===== config.mk =====
export PLATFORM = ihp-sg13g2
export DESIGN_NAME = mem_io_bridge
export DESIGN_NICKNAME = d
export VERILOG_FILES = /design/src/rtl/mem_io_bridge.sv
export SDC_FILE = /design/constraint.sdc
export NUM_CORES = 2
export LEC_CHECK = 0
export ABC_AREA = 0
export BUFFER_PORTS_ARGS = -buffer_cell sg13g2_buf_4
export CORE_ASPECT_RATIO = 1.4
export CORE_MARGIN = 25
export CORE_UTILIZATION = 55
export CTS_CLUSTER_SIZE = 4
export DETAILED_ROUTE_END_ITERATION = 10
export HOLD_SLACK_MARGIN = 0.05
export PLACE_DENSITY_LB_ADDON = 0.15
export SLEW_MARGIN = 20
export SYNTH_ARGS = -nofsm -noshare
export SYNTH_HDL_FRONTEND = slang
export SYNTH_SLANG_ARGS = --single-unit

===== constraint.sdc =====
create_clock -name clk -period 1.2 [get_ports clk]
set_input_delay 0 -clock clk [delete_from_list [all_inputs] [get_ports clk]]
set_output_delay 0 -clock clk [all_outputs]
set_load 0.01 [all_outputs]

===== src/rtl/mem_io_bridge.sv =====
// Memory-mapped bus target: decodes CPU requests onto a synchronous RAM, an LED
// register and a synchronised switch port, with a sticky error flag and access counters.
module mem_io_bridge #(
  parameter int unsigned           ADDR_W    = 9,
  parameter int unsigned           DATA_W    = 16,
  parameter int unsigned           RAM_WORDS = 256,
  parameter logic [ADDR_W-1:0]     LED_ADDR  = 9'h100,
  parameter logic [ADDR_W-1:0]     SW_ADDR   = 9'h140
) (
  input  logic              clk,
  input  logic              reset,
  input  logic [1:0]        mem_cmd,
  input  logic [ADDR_W-1:0] mem_addr,
  input  logic [DATA_W-1:0] write_data,
  output logic [DATA_W-1:0] read_data,
  input  logic [7:0]        sw,
  output logic [7:0]        led,
  output logic              bus_err,
  output logic [7:0]        rd_cnt,
  output logic [7:0]        wr_cnt
);

  localparam int unsigned RAM_AW = $clog2(RAM_WORDS);

  typedef enum logic [1:0] {
    CMD_NONE  = 2'b00,
    CMD_READ  = 2'b01,
    CMD_WRITE = 2'b10,
    CMD_ILL   = 2'b11
  } cmd_e;

  cmd_e              cmd;
  logic              is_ram;
  logic              is_led;
  logic              is_sw;
  logic [RAM_AW-1:0] ram_idx;
  logic [7:0]        sw_meta;
  logic [7:0]        sw_sync;
  logic [DATA_W-1:0] ram [RAM_WORDS];

  always_comb begin
    cmd     = cmd_e'(mem_cmd);
    is_ram  = ({1'b0, mem_addr} < (ADDR_W+1)'(RAM_WORDS));
    is_led  = (mem_addr == LED_ADDR);
    is_sw   = (mem_addr == SW_ADDR);
    ram_idx = mem_addr[RAM_AW-1:0];
  end

  // RAM array carries no reset; writes are still suppressed while reset is held low.
  always_ff @(posedge clk) begin
    if (reset && cmd == CMD_WRITE && is_ram)
      ram[ram_idx] <= write_data;
  end

  always_ff @(posedge clk or negedge reset) begin
    if (!reset) begin
      read_data <= '0;
      led       <= '0;
      bus_err   <= 1'b0;
      rd_cnt    <= '0;
      wr_cnt    <= '0;
      sw_meta   <= '0;
      sw_sync   <= '0;
    end else begin
      sw_meta <= sw;
      sw_sync <= sw_meta;
      unique case (cmd)
        CMD_READ: begin
          if (rd_cnt != 8'hFF)
            rd_cnt <= rd_cnt + 8'd1;
          if (is_ram)
            read_data <= ram[ram_idx];
          else if (is_led)
            read_data <= {{(DATA_W-8){1'b0}}, led};
          else if (is_sw)
            read_data <= {{(DATA_W-8){1'b0}}, sw_sync};
          else begin
            read_data <= '0;
            bus_err   <= 1'b1;
          end
        end
        CMD_WRITE: begin
          if (wr_cnt != 8'hFF)
            wr_cnt <= wr_cnt + 8'd1;
          if (is_led)
            led <= write_data[7:0];
          else if (!is_ram)
            bus_err <= 1'b1;
        end
        CMD_ILL:  bus_err <= 1'b1;
        default:  ;
      endcase
    end
  end

endmodule


* Word level (Yosys, flattened, before mapping)
Memories as Yosys holds them, arrays and structs flattened.
Index checks and enable logic that the tools add are counted.
** Word-level totals
- Input port bits :: 37
- Word-level logic and storage cells :: 41
- Output and inout port bits :: 41
- Bits in writable memories :: 4096
- Memories :: 1
- Flip-flop bits (word level) :: 57
** Cells by class
- Reductions and logical operators :: 7
- $add $sub $neg :: 2
- Multiplexer cells :: 11
- $lt $le $gt $ge :: 1
- Equal/unequal tests :: 12
** Memories
- ram :: depth 256, width 16, rd ports 1, clocked after Yosys merged registers in 0, wr ports 1, RTL line 39 : logic [DATA_W-1:0] ram [RAM_WORDS];
** Operator list (count)
- $eq 9x9->1 const B :: 2
- $add 8x1->8 const B :: 2
- $mux 16 :: 1
- $mux 8 :: 2
- $ne 8x8->1 const B :: 2
- $ne 2x2->1 const B :: 5
- $lt 9x9->1 const B :: 1
- $mux 1 :: 7
- $reduce_and 2->1 :: 3
- $reduce_and 6->1 :: 1
- $eq 2x2->1 const B :: 2
- $pmux 1 s3 :: 1
- $reduce_bool 3->1 :: 1
- $eq 2x1->1 const B :: 1
- $logic_and 1x1->1 :: 2

* Longest topological paths before layout
- Depth after elaboration :: 5
- Gate-level depth with buffers :: 13
- Gate-level depth less buffers :: 7

* Worst setup path before layout
Ideal clock, no wire load.
- Kind :: input -> register
- From :: in mem_addr[0]
- To :: reg read_data[5]
- Arrival time :: 1150 ps
- Setup slack :: -76 ps
- Buffers on the path :: 4
- Required time :: 1074 ps
- Cell stages on the path :: 10
- Setup time :: 126 ps
- Path through :: buf_16 -> buf_16 -> buf_16 -> buf_16 -> mux4_1 -> a22oi_1 -> nand4_1 -> or4_1 -> nor4_2 -> o21ai_1
** Between the ends
- Word-level cells in the longest chain between the ends :: 4
- Elaborated cells on any way between the ends :: 7
- Classes of those cells :: order compare: 1; eq/ne: 2; mux: 3; memory: 1
** RTL lines
- start, declared :: RTL line 13 : input logic [ADDR_W-1:0] mem_addr,
- branches (longest 3 deep; another with $mem_v2 256x16)
- $mux 16 (*) :: RTL line 71 : if (is_ram)
- end signal, assigned :: RTL line 72 : read_data <= ram[ram_idx];
- end signal, assigned :: RTL line 74 : read_data <= {{(DATA_W-8){1'b0}}, led};
- end signal, assigned :: RTL line 76 : read_data <= {{(DATA_W-8){1'b0}}, sw_sync};
- end, declared :: RTL line 15 : output logic [DATA_W-1:0] read_data,
Every way passes the cells marked *.
A chain may end at the register's enable or synchronous reset.

* Worst setup path in the final report
- From :: in mem_addr[6]
- To :: reg read_data[3]
The elaborated chain is that of the path after synthesis.

==> run metrics <==
fin util 0.784; sequential cell area 204000 µm²; crit path launch type input port; share of synthesized area occupied by flip-flops and latches 0.566; multi-input logic area 130000 µm²; Routed wire per std cell 42.0 µm; Pins Over Slew Limit 0; root buf cell buf_16; critical path class in2reg; cell with the most instances after synthesis mux2_1; Power Dens Cells 867 nW/µm²; IO Count 78; failing checks max-fanout violations, negative setup slack; final worst-path setup slack -1130 ps; Setup Viol. Count Final 4078; max-fanout violation count 11; synthesis-stage register bit count 4153; cell chain of the critical path buf_4 > buf_4 > dlygate4sd3_1 > dlygate4sd1_1 > or2_1 > buf_8 > nor3_1 > buf_8 > buf_2 > a22oi_1 > nand4_1 > buf_4 > nor4_2 > buf_8 > and3_1 > o21ai_1; multiplexer share of the synthesized area 0.325; total iterations of the first detailed-routing run 7; drt total wl 982000 µm; DR DRC count 0; crit path time final 2330 ps; antenna-violating nets left 0; compound-gate portion of the synthesized area 0.0140; total congestion overflow 0; crit path DAT 2810 ps; CP required 1680 ps; synth warn 1; CTS tree done; Max-Slew Margin vs Limit 0.732; first-pass GRT wire length 1350000 µm; HPWL after DPL 737000 µm; Synth top area share 0.566; max cap viols 0; VDD IR max 0.0313 V; share of cells above drive strength 1 0.178; Synth Instances 12200; Simple-Gate Fraction of Synth Area 0.0214; CP top delay family buffers and inverters; crit path max fanout 8; CTS Buf Count 1432; Die ar. 738000 µm²; skew final 60.7 ps; CTS clock-pin slew for the worst setup and hold paths 20 ps; Sink Count 4153; worst slew pin tran 672 ps; synth unique cells 41; die height 1010 µm; Via density 6.17; XOR/XNOR share of the synthesized area 0.000525; aggregate global-route resource usage 0.167; synth-to-layout area growth 41.9%; vias in the first global route 146000; CP Buf/Inv Count 9; worst min path class reg2reg; RSZ-0062 raised after global routing yes; row count 252; pre-CTS setup slack -1470 ps; Avg Cell Area, Syn 29.4 µm²; Initial Utilization 0.553; Final period util 1.94; via count 144000; fin nets 23400; antenna violations before repair 39; critical path capture point type register; H-tree levels 8; Fillers 21700; drt first-iter violations 12000; Synth area leaders dfrbpq_1, mux2_1, mux4_1; critical path's slowest cell dlygate4sd3_1; Core Region 650000 µm²; final hold violation count 0; status complete, but fails checks; Crit path largest cell delay 430 ps; largest family of logic cells by synthesized area multiplexers; DIE WIDTH 733 µm; number of port buffers 77; Mapped Area 359000 µm²; num tapcells 0; fmax 428 MHz; Lkg Pwr 14200 nW; largest net degree at the start of global routing 17; most frequent cells after synthesis mux2_1, dfrbpq_1, mux4_1; biggest area consumer among synthesized cells dfrbpq_1; Clk Latency, worst-skew pair 600 ps; CTS max path bufs 5; Main synth FF type dfrbpq_1; routability cong. 0.541
-- worst paths after layout --
| path | start | to | slack [ps] | depth (start not counted) |
|---|---|---|---|---|
| max | mem_addr[6] | read_data[3] | -1130 | 16 |
| min | sw_meta[5] | sw_sync[5] | 170 | 0 |
| max reg2reg | ram[59][3] | read_data[3] | -810 | 9 |
| min reg2reg | sw_meta[5] | sw_sync[5] | 170 | 0 |
| max in group asynchronous | reset | sw_sync[6] | 110 | 6 |
| min in group asynchronous | reset | read_data[12] | 490 | 4 |
-- state kept, by name, indices dropped and copies added, names as in the netlist --
name and flops:
wr_cnt 8, read_data 16, ram 4096, bus_err 1, sw_sync 8, led 8, sw_meta 8, rd_cnt 8
-- cells by family after synthesis --
| group | after synthesis |
|---|---|
| buffers and inverters | 1488 |
| XOR/XNOR | 13 |
| multiplexers | 5315 |
| flip-flops | 4153 |
| AND/OR/NAND/NOR | 784 |
| other | 1 |
| AO/OA/AOI/OAI | 476 |
-- through the flow --
| stage | setup TNS [ps] | cell area [µm²] | instances | hold slack [ps] | power (mW) |
|---|---|---|---|---|---|
| global placement | -2923930 | 441000 | 21700 | 92.3 | 205 |
| global route | -638390 | 510000 | 23400 | 8.08 | 449 |
| floorplan | -200 | 390000 | 16300 | 32.2 | 201 |
| CTS | -237850 | 509000 | 23300 | 50.8 | 440 |
| finish | -1604080 | 510000 | 23400 | 174 | 442 |
| detailed placement | -2983320 | 441000 | 21700 | 92.3 | 205 |
-- what timing repair did --
| item | in CTS | in global routing |
|---|---|---|
| endpoints found under the hold margin | 3988 | 139 |
| setup endpoints to repair | 910 | 2875 |
| setup buffers | 29 | 12 |
| pin swaps | 56 | 36 |
| gates resized for setup | 120 | 100 |
| hold buffers | 97 | 32 |
-- report_power, final --
| group | internal, mW | switching (mW) |
|---|---|---|
| sequential | 190 | 0.571 |
| clock | 175 | 61.9 |
| combinational | 7.51 | 7.72 |
-- placed cells by master, fill, tap and decap left out, types with 5 or more instances in the layout --
cell,instances
or2_1,5
a221oi_1,18
dlygate4sd3_1,118
nor2b_1,15
nor3_2,37
nor2b_2,8
buf_16,1661
and4_1,19
nor4_2,19
o21ai_1,75
nand4_1,102
inv_1,8
nand2b_1,70
a21oi_1,37
buf_2,711
or4_1,6
nand2_1,102
a22oi_1,340
nor4_1,15
nand3_1,36
antennanp,16
mux2_2,10
dfrbpq_2,59
dfrbpq_1,4094
nor2_2,132
mux4_1,1021
mux2_1,4284
buf_8,916
nor3_1,19
buf_4,552
nand2_2,30
nor2_1,133
buf_1,4545
tiehi,4096
and2_1,17
and2_2,6
xnor2_1,10
-- layout make-up --
cell class / instances / area share
clock buffers: 1447 / 0.129
multi-input cells: 6588 / 0.255
tie cells: 4096 / 0.0583
inverters: 9 / 0.000117
repair buffers: 7062 / 0.158
clock inverters: 2 / 0.0000249
diodes: 16 / 0.000171
flip-flops and latches: 4153 / 0.399
-- routing by layer --
layer	wire, µm	global-route usage	vias up
Metal4	90400	0.0297	231
Metal3	380000	0.237	6060
Metal2	508000	0.419	69700
Metal1	-	-	68300
Metal5	3600	0.00107	-
Power figures use the tool's default switching activity.
